[config.mk]
export PLATFORM = ihp-sg13g2
export DESIGN_NAME = uart_program_loader
export DESIGN_NICKNAME = d
export VERILOG_FILES = /design/src/rtl/uart_program_loader.sv
export SDC_FILE = /design/constraint.sdc
export NUM_CORES = 1
export LEC_CHECK = 0
export BUFFER_PORTS_ARGS = -buffer_cell sg13g2_buf_2
export CORE_MARGIN = 20
export CORE_UTILIZATION = 25
export CTS_BUF_LIST = sg13g2_buf_4 sg13g2_buf_8 sg13g2_buf_16
export DETAILED_ROUTE_END_ITERATION = 10
export PLACE_DENSITY_LB_ADDON = 0.12
export SYNTH_ARGS = -nofsm -noshare
export SYNTH_HDL_FRONTEND = slang
export SYNTH_SLANG_ARGS = --single-unit
[constraint.sdc]
create_clock -name clk -period 1 [get_ports clk]
set_input_delay 0.1 -clock clk [delete_from_list [all_inputs] [get_ports clk]]
set_output_delay 0.1 -clock clk [all_outputs]
set_load 0.1 [all_outputs]
[src/rtl/uart_program_loader.sv]
// Assembles 3-byte UART groups (MSB first) into 24-bit words and writes them to the instruction RAM.
// Define UART_LOADER_CHECKSUM_EN to require a trailing XOR checksum byte after the last word.
module uart_program_loader #(
  parameter logic [3:0] ACK_TIMEOUT = 4'd15,
  parameter logic [7:0] BASE_ADDR   = 8'h00
) (
  input  logic        clk,
  input  logic        rst,
  input  logic        start,
  input  logic [7:0]  rx_data,
  input  logic        rx_valid,
  output logic        ram_we,
  output logic [7:0]  ram_addr,
  output logic [23:0] ram_data,
  input  logic        ram_ack,
  output logic        busy,
  output logic        done,
  output logic        error,
  output logic [8:0]  words_loaded
);

  typedef enum logic [3:0] {
    IDLE,
    GET_COUNT,
    GET_B2,
    GET_B1,
    GET_B0,
    WRITE,
    WAIT_ACK,
`ifdef UART_LOADER_CHECKSUM_EN
    CHECK,
`endif
    DONE,
    ERROR
  } state_t;

  state_t      state_q, state_d;
  logic [8:0]  count_q, count_d;
  logic [7:0]  addr_q, addr_d;
  logic [23:0] data_q, data_d;
  logic [8:0]  words_q, words_d;
  logic [3:0]  timer_q, timer_d;
`ifdef UART_LOADER_CHECKSUM_EN
  logic [7:0]  csum_q, csum_d;
`endif

  always_ff @(posedge clk) begin
    if (rst) begin
      state_q <= IDLE;
      count_q <= '0;
      addr_q  <= BASE_ADDR;
      data_q  <= '0;
      words_q <= '0;
      timer_q <= '0;
`ifdef UART_LOADER_CHECKSUM_EN
      csum_q  <= '0;
`endif
    end else begin
      state_q <= state_d;
      count_q <= count_d;
      addr_q  <= addr_d;
      data_q  <= data_d;
      words_q <= words_d;
      timer_q <= timer_d;
`ifdef UART_LOADER_CHECKSUM_EN
      csum_q  <= csum_d;
`endif
    end
  end

  always_comb begin
    state_d = state_q;
    count_d = count_q;
    addr_d  = addr_q;
    data_d  = data_q;
    words_d = words_q;
    timer_d = timer_q;
`ifdef UART_LOADER_CHECKSUM_EN
    csum_d  = csum_q;
`endif
    case (state_q)
      IDLE, DONE, ERROR: begin
        if (start) begin
          state_d = GET_COUNT;
          addr_d  = BASE_ADDR;
          words_d = '0;
          timer_d = '0;
`ifdef UART_LOADER_CHECKSUM_EN
          csum_d  = '0;
`endif
        end
      end
      GET_COUNT: begin
        if (rx_valid) begin
          count_d = (rx_data == 8'h00) ? 9'd256 : {1'b0, rx_data};
          state_d = GET_B2;
        end
      end
      GET_B2, GET_B1, GET_B0: begin
        if (rx_valid) begin
`ifdef UART_LOADER_CHECKSUM_EN
          csum_d = csum_q ^ rx_data;
`endif
          if (state_q == GET_B2) begin
            data_d[23:16] = rx_data;
            state_d       = GET_B1;
          end else if (state_q == GET_B1) begin
            data_d[15:8] = rx_data;
            state_d      = GET_B0;
          end else begin
            data_d[7:0] = rx_data;
            state_d     = WRITE;
          end
        end
      end
      WRITE: begin
        timer_d = '0;
        state_d = rx_valid ? ERROR : WAIT_ACK;
      end
      WAIT_ACK: begin
        if (rx_valid) begin
          state_d = ERROR;
        end else if (ram_ack) begin
          // The address advances on every ack, so a full 256-word load leaves it wrapped to 00.
          words_d = words_q + 9'd1;
          addr_d  = addr_q + 8'd1;
          if (words_d == count_q) begin
`ifdef UART_LOADER_CHECKSUM_EN
            state_d = CHECK;
`else
            state_d = DONE;
`endif
          end else begin
            state_d = GET_B2;
          end
        end else begin
          timer_d = timer_q + 4'd1;
          if (timer_d == ACK_TIMEOUT) state_d = ERROR;
        end
      end
`ifdef UART_LOADER_CHECKSUM_EN
      CHECK: begin
        if (rx_valid) state_d = (rx_data == csum_q) ? DONE : ERROR;
      end
`endif
      default: state_d = IDLE;
    endcase
  end

  assign ram_we       = (state_q == WRITE);
  assign ram_addr     = addr_q;
  assign ram_data     = data_q;
  assign busy         = !(state_q == IDLE || state_q == DONE || state_q == ERROR);
  assign done         = (state_q == DONE);
  assign error        = (state_q == ERROR);
  assign words_loaded = words_q;

endmodule

After elaboration in Yosys (flattened, before gate mapping)
Cells that the tools add are included.
{"block": "totals", "reg_bits": 58, "output_inout_bits": 45, "input_bits": 13, "elab_cells": 70}
{"block": "op_classes", "reduce_logical": 16, "addsub": 3, "eq_ne": 17, "bitwise_logic": 2, "mux": 24}
{"operator": "4-bit 2-to-1 mux", "n": 10}
{"operator": "9-bit 2-to-1 mux", "n": 4}
{"operator": "8-bit 2-to-1 mux", "n": 3}
{"operator": "4-bit case mux with 5 select lines", "n": 1}
{"operator": "4-bit AND reduction", "n": 5}
{"operator": "9-bit case mux with 2 select lines", "n": 1}
{"operator": "4-bit by 3-bit == test with 1-bit output (second input constant)", "n": 4}
{"operator": "8-bit case mux with 2 select lines", "n": 1}
{"operator": "2-bit != test (second input constant)", "n": 6}
{"operator": "4-bit case mux with 3 select lines", "n": 1}
{"operator": "9-bit by 1-bit adder with 9-bit output (second input constant)", "n": 1}
{"operator": "9-bit == test", "n": 1}
{"operator": "8-bit by 1-bit adder with 8-bit output (second input constant)", "n": 1}
{"operator": "4-bit by 2-bit == test with 1-bit output (second input constant)", "n": 2}
{"operator": "4-bit == test (second input constant)", "n": 2}
{"operator": "8-bit zero test", "n": 1}
{"operator": "3-bit 2-to-1 mux", "n": 2}
{"operator": "3-bit OR reduction", "n": 2}
{"operator": "4-bit by 1-bit adder with 4-bit output (second input constant)", "n": 1}
{"operator": "4-bit by 1-bit == test with 1-bit output (second input constant)", "n": 1}
{"operator": "4-bit zero test", "n": 1}
{"operator": "4-bit != test (second input constant)", "n": 1}
{"operator": "3-bit AND reduction", "n": 1}
{"operator": "3-bit nonzero test", "n": 1}
{"operator": "6 further kinds", "n": 8}

Logic depth before layout (Yosys ltp)
Gate-level depths: netlist of the first run.
{"block": "logic_depth", "ltp_word": 6, "mapped_depth": 8, "ltp_nobuf": 6}

Worst setup path after synthesis of the first run
No wires, ideal clock.
{"block": "synth_timing", "path_type": "reg-to-reg", "start": "register state_q[0]", "end": "register state_q[0]", "required_time_ns": 0.875, "path_buffers": 1, "path_slack_ns": -0.719, "synth_period_minus_slack_ns": 1.719, "path_stages_with_launch": 8, "arrival_time_ns": 1.595, "setup_ns": 0.125, "path_cell_list": "dfrbpq_1 -> buf_2 -> nor3_1 -> a21oi_1 -> o21ai_1 -> or3_1 -> nor3_1 -> a21oi_1"}
{"block": "synth_via", "elab_chain_len": 5, "word_cells_on_any_way": 20, "cone_classes": "eq/ne (12); mux (4); reduce/logical (4)"}
{"item": "start, declared", "line_no": "37", "rtl": "state_t state_q, state_d;"}
{"item": "start signal, assigned", "line_no": "59", "rtl": "state_q <= state_d;"}
{"item": "4-bit by 2-bit == test with 1-bit output", "line_no": "81, 107"}
{"item": "1-bit 2-to-1 mux", "line_no": "107", "rtl": "end else if (state_q == GET_B1) begin"}
{"item": "3-bit 2-to-1 mux", "line_no": "104", "rtl": "if (state_q == GET_B2) begin"}
{"item": "4-bit 2-to-1 mux", "line_no": "100", "rtl": "if (rx_valid) begin"}
{"item": "4-bit case mux with 5 select lines", "line_no": "81", "rtl": "case (state_q)"}
Several ways; a longest one is shown, not always the timed one. The select of a mux whose other input is x is not followed.
A chain may end at the register's enable or synchronous reset.

Worst setup path after layout of the first run
{"block": "layout_timing", "start": "register state_q[2]", "end": "register state_q[1]"}
{"block": "layout_via", "elab_chain_len": 4, "word_cells_on_any_way": 19, "cone_classes": "eq/ne (12); mux (3); reduce/logical (4)"}
{"item": "4-bit by 2-bit == test with 1-bit output (tied with other cells)", "line_no": "81, 104"}
{"item": "3-bit 2-to-1 mux or 3-bit OR reduction (tied branches)", "line_no": "104, 81"}
{"item": "4-bit 2-to-1 mux or 2-bit != test (tied branches)"}
{"item": "4-bit case mux with 5 select lines or 4-bit AND reduction (tied branches)"}
Several ways; a longest one is shown, not always the timed one. The select of a mux whose other input is x is not followed.

==> flow_summary.toml, run 1 <==
[synth]
avgSynthCellArea_um2 = 15.4
synthCells = 392
ys.flop_type = "dfrbpq_1"
netlist-cell-type-count = 34
seq_area_frac_synth_pct = 47.2
ys_warn_count = 1
yosys-top-cells-count = "61 x nand2_1, 58 x dfrbpq_1, 49 x a21oi_1, 31 x nor2_1, 25 x o21ai_1"
ys_ff_latch = 58
syn-cell-area_mm2 = 0.00602
synth.top_cell.area_share_pct = 47.2
netlist_top_cells_area = "dfrbpq_1 47%, a21oi_1 7.4%, nand2_1 7.4%, o21ai_1 3.8%, nor2_1 3.7%"
yosysMostFrequentCell = "nand2_1"
yosys.area.top_type = "dfrbpq_1"

[final_layout]
n_fill_cell = 1484
fin_nets = 667
antenna_cells = 0
final_util_pct = 40.7
areaGrowthSynthToFinish_pct = 58.2
drive_gt1_share_pct = 28.9
instances_no_fill = 667

[critical_path]
r2r_setup_slack_ns = -0.20
r2r-start = "state_q[2]"
critPathLaunch = "state_q[2]"
critPathLaunchType = "register"
end_kind = "register"
critPathMaxFanout = 6
required_ns = 1.17
worst_r2r_path_depth = 7
crit_arrival_ns = 1.37
reg2reg_to = "state_q[1]"
critPathKind = "register to register"

[timing]
worst_clock_skew_ns = 0.00601
setup_viol = 61
tightest_slew_ns = 0.230
period_share_pct = 120
rsz0062_at_grt = "true"
slew_violations = 0
max_freq_mhz = 832
hold_viol = 0
max-slew-margin-rel_pct = 90.8
fin_ws_ns = -0.201
drv_fanout = 1
period_minus_slack_ns = 1.20

[place]
globalplace.congestion = 0.518
port_buffers = 57
dpl.cell_count = 608
pre_cts_slack_ns = -0.243
place_hpwl_mm = 11.3

[global_routing]
grt_max_degree = 17
grt_pass1_wl_mm = 23.2
globalRouteOverflowTotal = 0
grt_pass1_vias = 3697
antenna_found_initial = 0
grt_use_metal4_pct = 0
top_usage_layer = "Metal2"
globalRouteTotalUtil_pct = 5.32
grtUsagemetal3_pct = 9.29
grt_util_metal2_pct = 12.3

[clock_tree]
htree_num_levels = 4
clkSinkCount = 58
cts_buffers = 17
clkTransAtPathRegs_ns = 0.03
root_buffer = "buf_8"
cts_tree = "built"
clk_latency_ns = 0.30
clockBufferDepth = 2

[hold_path]
holdPathStages = 3
hp-start = "rx_data[0]"
min_to = "ram_data[0]"
hold_class = "input pin to register"

[run_status]
status = "complete, but fails checks"
violations = "fanout limit, setup timing"

[pwr]
p_leak_nw = 928
power_mw = 10.1
pwr_density_cell_mw_per_mm2 = 1060
vdd_drop_max_v = 0.0122

[detailed_routing]
via_per_inst = 5.11
vias = 3408
dr.pass1.iters = 4
postRouteAntennaNets = 0
avgRoutedWirePerCell_um = 22.2
drc = 0
drtIter0Drc = 146
wl_mm = 14.8

[floorplan]
nWellTaps = 0
die_w_um = 195
start_util_pct = 25.8
num_rows = 40
ios = 58
die-area_mm2 = 0.0381
die_height_um = 195
core_region_area_mm2 = 0.0234

[flow_run]
cap_violations = 0
## state kept, by name, indices dropped and copies added, names as in the netlist
signal and cells:
state_q 4, words_loaded 9, ram_addr 8, timer_q 4
ram_data 24, count_q 9
## critical path: stages, from the launching register on
cell      delay (ns)
dfrbpq_2        0.22
buf_1           0.09
and2_2          0.14
nand2_2         0.07
nor4_2          0.18
or2_1           0.14
mux2_1          0.17
a21oi_2         0.07
## metal layers
layer	vias to the layer above	wire length, µm
Metal5	-	0
Metal4	0	115
Metal3	30	7000
Metal2	1493	7690
Metal1	1885	-
## metrics by stage
stage / hold WS (ns) / TNS, ns / instance area (µm²)
floorplan: 0.206 / -3.30 / 6570
global placement: 0.288 / -6.54 / 8070
detailed placement: 0.289 / -7.95 / 8070
CTS: 0.00193 / -6.00 / 9240
global route: 0.0119 / -11.99 / 9520
finish: 0.0187 / -6.83 / 9520
## repair_timing
action | 4_1_cts | 5_1_grt
setup buffers | 17 | 8
gates resized for setup | 32 | 41
hold endpoints to repair | 8 | 0
pin swaps | 24 | 27
endpoints found under the setup margin | 65 | 67
hold buffers | 4 | 0
## logic make-up (layout without fill, tap and decap cells)
group                     after synthesis  after routing  share of synthesized area (%)
xor gates and xnor gates               11             11                           2.65
muxes                                  12             12                           3.62
buffers and inverters                  30            248                           4.19
AOI/OAI and AO/OA                      84             84                           13.2
other                                   1             58                          0.121
DFF                                    58             58                           47.2
and+or+nand+nor                       196            196                           29.0
## placed cells by master (no fill, tap or decap), drive strengths merged
master	synthesis	routed
nand3b	3	3
xnor2	6	6
or3	6	6
nor2	32	32
or2	5	5
xor2	5	5
nor3	12	12
tiehi	1	58
or4	2	2
nand3	16	16
mux2	12	12
a22oi	3	3
a221oi	2	2
dfrbpq	58	58
a21oi	49	49
o21ai	25	25
nor2b	22	22
and3	3	3
nand2b	8	8
and2	6	6
nor4	6	6
and4	1	1
nand2	63	63
buf	20	219
dlygate4sd3	0	4
a21o	5	5
nand4	11	11
inv	10	25
## power by group
part / internal [mW] / switching [mW]
clock: 2.43 / 0.970
combinational: 1.55 / 1.67
sequential: 3.40 / 0.105
## worst max-delay path by stage
stage                 endpoint  slack (ns)
6_report            state_q[1]       -0.20
5_1_grt             timer_q[3]       -0.28
4_1_cts             state_q[1]       -0.21
3_5_place_dp       ram_addr[7]       -0.24
2_1_floorplan       state_q[0]       -0.33
3_3_place_gp   words_loaded[4]       -0.21
## layout make-up
| cell class | count | area [µm²] | share of cell area (%) |
|---|---|---|---|
| tie cells | 58 | 421 | 4.42 |
| inverters | 10 | 67.1 | 0.705 |
| flip-flops and latches | 58 | 2870 | 30.1 |
| clock inverters | 15 | 81.6 | 0.858 |
| clock buffers | 17 | 749 | 7.87 |
| repair buffers | 206 | 2200 | 23.1 |
| multi-input cells | 303 | 3140 | 32.9 |
No activity file was read; power rests on OpenSTA's default activity.
==> run 2, diff against run 1 <==
--- a/config.mk
+++ b/config.mk
@@ -5,12 +5,14 @@
 export SDC_FILE = /design/constraint.sdc
 export NUM_CORES = 1
 export LEC_CHECK = 0
+export ABC_CLOCK_PERIOD_IN_PS = 1000
 export BUFFER_PORTS_ARGS = -buffer_cell sg13g2_buf_2
 export CORE_MARGIN = 20
 export CORE_UTILIZATION = 25
 export CTS_BUF_LIST = sg13g2_buf_4 sg13g2_buf_8 sg13g2_buf_16
 export DETAILED_ROUTE_END_ITERATION = 10
 export PLACE_DENSITY_LB_ADDON = 0.12
+export SETUP_SLACK_MARGIN = 0.5
 export SYNTH_ARGS = -nofsm -noshare
 export SYNTH_HDL_FRONTEND = slang
 export SYNTH_SLANG_ARGS = --single-unit
==> flow_summary.toml, run 2 (synthesized netlist as in run 1, its figures left out) <==
[final_layout]
drive_gt1_share_pct = 40.9
areaGrowthSynthToFinish_pct = 95.4
fin_nets = 723
antenna_cells = 0
instances_no_fill = 719
mostFrequentLayoutCells = "127 x buf_1, 60 x buf_16, 58 x tiehi"
mostFrequentLayoutCell = "buf_1"
largest_reg_flops = 24

[timing]
max_freq_mhz = 816
tightest_slew_ns = 0.194
max-slew-margin-rel_pct = 92.2
drv_fanout = 1
worst_clock_skew_ns = 0.00717
tns_ns = -9.03
rsz0062_at_grt = "true"
period_minus_slack_ns = 1.23
fin_ws_ns = -0.226
setup_viol = 62
period_share_pct = 123
hold_viol = 0
slew_violations = 0

[pwr]
vdd_drop_max_v = 0.0180
p_comb_share_pct = 35.4
p_sw_mw = 2.83
pwr_density_cell_mw_per_mm2 = 909
seqPwrFrac_pct = 33.3
p_leak_nw = 853
power_switching_share_pct = 26.5
pwr-share-clk_pct = 31.3
p_int_mw = 7.85

[critical_path]
critPathLaunchType = "register"
critPathKind = "register to output port"
critPathMaxFanout = 7
required_ns = 0.90
end_kind = "output port"
r2r_setup_slack_ns = -0.21
crit_arrival_ns = 1.13

[flow_run]
cap_violations = 0

[floorplan]
ios = 58
nWellTaps = 0
die_w_um = 195
start_util_pct = 25.8
core_region_area_mm2 = 0.0234
die_height_um = 195
num_rows = 40
die-area_mm2 = 0.0381

[detailed_routing]
via_per_inst = 5.08
avgRoutedWirePerCell_um = 22.4
drc = 0
vias = 3650
drtIter0Drc = 140
postRouteAntennaNets = 0
wl_mm = 16.1
dr.pass1.iters = 4

[global_routing]
grt_pass1_vias = 3760
globalRouteTotalUtil_pct = 5.65
antenna_found_initial = 0
grt_max_degree = 17
grt_pass1_wl_mm = 24.3
globalRouteOverflowTotal = 0

[clock_tree]
root_buffer = "buf_8"
clkTransAtPathRegs_ns = 0.03
cts_tree = "built"
clk_latency_ns = 0.30
cts_buffers = 17
htree_num_levels = 4
clockBufferDepth = 2
clkSinkCount = 58

[place]
place_hpwl_mm = 11.5
dpl.cell_count = 616
pre_cts_slack_ns = -0.229
globalplace.congestion = 0.526
port_buffers = 57

[run_status]
status = "complete, but fails checks"
violations = "fanout limit, setup timing"

[hold_path]
hold_class = "input pin to register"
## run 2: area by class of cell
type                            instances  area (µm²)
Multi-Input combinational cell        303        3320
Timing Repair Buffer                  262        4230
Tie cell                               58         421
Clock inverter                         11        59.9
Clock buffer                           17         749
Fill cell                            1348       11600
Sequential cell                        58        2920
Inverter                               10        59.9
## run 2: through the flow
stage,util (%),area (µm²),hold WS (ns),power [mW]
detailed placement,34.9,8150,0.286,6.16
finish,50.3,11800,0.0238,10.7
CTS,48.4,11300,-0.00908,10.3
floorplan,-,6710,0.206,5.30
global placement,34.9,8150,0.285,6.16
global route,50.3,11800,-0.00220,11.1
## run 2: repair_timing
item	in CTS	in global routing
pin swaps	49	38
setup endpoints to repair	103	103
setup buffers	43	32
gates resized for setup	232	49
endpoints found under the hold margin	2	2
## run 2: power groups by stage
stage                     Sequential, mW  Clock (mW)  Combinational (mW)
after detailed placement            3.54           0                2.62
final                               3.55        3.35                3.79
after global placement              3.53           0                2.63
after floorplan                     3.78           0                1.52
after CTS                           3.55        3.43                3.36
after global routing                3.57        3.54                4.03
## run 2: worst paths after layout
| check | cells past startpoint | startpoint | to |
|---|---|---|---|
| setup / recovery | 6 | state_q[0] | busy |
| hold reg to reg | 2 | count_q[4] | count_q[4] |
| setup reg to reg | 8 | state_q[0] | timer_q[3] |
| hold / removal | 3 | rx_data[0] | ram_data[0] |
## run 2: per-layer routing
metal / routed length (µm) / GRT usage [%]
Metal2: 8620 / 13.4
Metal3: 7210 / 9.56
Metal5: 0 / 0
Metal4: 251 / 0.0696
## run 2: critical path, stage by stage, from the launching register on
cell and delay (ns):
dfrbpq_2 0.24, buf_2 0.11, nor2b_2 0.14, a21oi_2 0.09, buf_1 0.08, buf_2 0.09, buf_16 0.09
==> run 3, diff against run 2 <==
--- a/config.mk
+++ b/config.mk
@@ -9,7 +9,6 @@
 export BUFFER_PORTS_ARGS = -buffer_cell sg13g2_buf_2
 export CORE_MARGIN = 20
 export CORE_UTILIZATION = 25
-export CTS_BUF_LIST = sg13g2_buf_4 sg13g2_buf_8 sg13g2_buf_16
 export DETAILED_ROUTE_END_ITERATION = 10
 export PLACE_DENSITY_LB_ADDON = 0.12
 export SETUP_SLACK_MARGIN = 0.5
==> flow_summary.toml, run 3 (synthesized netlist as in run 1, its figures left out) <==
[run_status]
status = "complete, but fails checks"
violations = "fanout limit, setup timing"

[pwr]
p_leak_nw = 853
power_mw = 10.7
vdd_drop_max_v = 0.0180
pwr_density_cell_mw_per_mm2 = 911

[critical_path]
critPathMaxFanout = 7
critPathLaunchType = "register"
critPathSlowestCell = "dfrbpq_2"
critPathKind = "register to output port"
r2r_setup_slack_ns = -0.20
cp_top_family = "buffers and inverters"
crit_top_cell = "buf_2"
crit_arrival_ns = 1.12
end_kind = "output port"
required_ns = 0.90
cp_cell_sequence = "buf_2 -> nor2b_2 -> a21oi_2 -> buf_1 -> buf_2 -> buf_16"
slowest_delay_ns = 0.25
path_buf_inv = 4

[detailed_routing]
dr_wl_metal4_um = 264
avgRoutedWirePerCell_um = 22.4
wl_metal2_mm = 8.62
drtIter0Drc = 161
wl_mm = 16.1
wl_metal3_mm = 7.21
dr.pass1.iters = 4
postRouteAntennaNets = 0
via_per_inst = 5.08
vias = 3654
drc = 0

[floorplan]
nWellTaps = 0
die_height_um = 195
die_w_um = 195
start_util_pct = 25.8
die-area_mm2 = 0.0381
core_region_area_mm2 = 0.0234
ios = 58
num_rows = 40

[timing]
rsz0062_at_grt = "true"
max_freq_mhz = 816
tightest_slew_ns = 0.194
max-slew-margin-rel_pct = 92.2
period_minus_slack_ns = 1.22
setup_viol = 62
drv_fanout = 1
worst_clock_skew_ns = 0.00690
period_share_pct = 122
fin_ws_ns = -0.225
hold_viol = 0
slew_violations = 0
tns_ns = -9.09

[place]
port_buffers = 57
globalplace.congestion = 0.526
place_hpwl_mm = 11.5
dpl.cell_count = 616

[final_layout]
multi_input_area_mm2 = 0.00332
mostFrequentLayoutCells = "132 x buf_1, 60 x buf_16, 58 x tiehi"
antenna_cells = 0
mostFrequentLayoutCell = "buf_1"
largest_reg_flops = 24
fin_nets = 723
areaGrowthSynthToFinish_pct = 95.6
instances_no_fill = 719
n_fill_cell = 1346
final_util_pct = 50.4
drive_gt1_share_pct = 40.9
regArea_mm2 = 0.00292

[global_routing]
grt_pass1_vias = 3758
antenna_found_initial = 0
grt_max_degree = 17
grt_pass1_wl_mm = 24.4
globalRouteTotalUtil_pct = 5.65
globalRouteOverflowTotal = 0

[clock_tree]
clockBufferDepth = 2
root_buffer = "buf_8"
htree_num_levels = 4
clkTransAtPathRegs_ns = 0.03
cts_tree = "built"
cts_buffers = 17
clk_latency_ns = 0.30
clkSinkCount = 58

[hold_path]
hold_class = "input pin to register"

[flow_run]
cap_violations = 0
run 3: stage by stage:
stage	instance area (µm²)	worst slack, ns	hold WS (ns)
after floorplan	6710	-0.334	0.206
after global placement	8150	-0.216	0.285
after detailed placement	8150	-0.229	0.286
after CTS	11300	-0.211	-0.00908
after global routing	11800	-0.288	-0.00220
final	11800	-0.225	0.0239
run 3: cell type report:
cell class / count / share of cell area [%]
repair buffers: 262 / 35.9
multi-input cells: 303 / 28.2
flip-flops and latches: 58 / 24.8
clock buffers: 22 / 6.67
tie cells: 58 / 3.58
inverters: 10 / 0.509
clock inverters: 6 / 0.277
run 3: final timing paths:
kind | startpoint | endpoint | depth (start not counted)
setup / recovery | state_q[0] | busy | 6
hold / removal | rx_data[0] | ram_data[0] | 3
hold reg to reg | count_q[4] | count_q[4] | 2
setup reg to reg | state_q[0] | timer_q[3] | 8
run 3: per-layer routing:
metal   vias up  share of wire [%]  GRT usage [%]
Metal4        0                1.6         0.0696
Metal2     1599                 54           13.4
Metal5        -                  0              0
Metal1     1996                  -              -
Metal3       59                 45           9.56
run 3: where the power goes:
group	internal (mW)	switching, mW
sequential	3.42	0.134
combinational	2.01	1.78
clock	2.46	0.920
total	7.89	2.83
run 3: tightest hold or removal path: cells and delay by family:
family	cells	cell delay (ns)
and+or+nand+nor	1	0.04
AOI/OAI and AO/OA	1	0.05
buffers and inverters	1	0.10
run 3: timing repair:
item	in CTS	in global routing
gates resized for setup	232	49
pin swaps	49	37
endpoints found under the setup margin	103	103
setup buffers	43	32
endpoints found under the hold margin	2	2
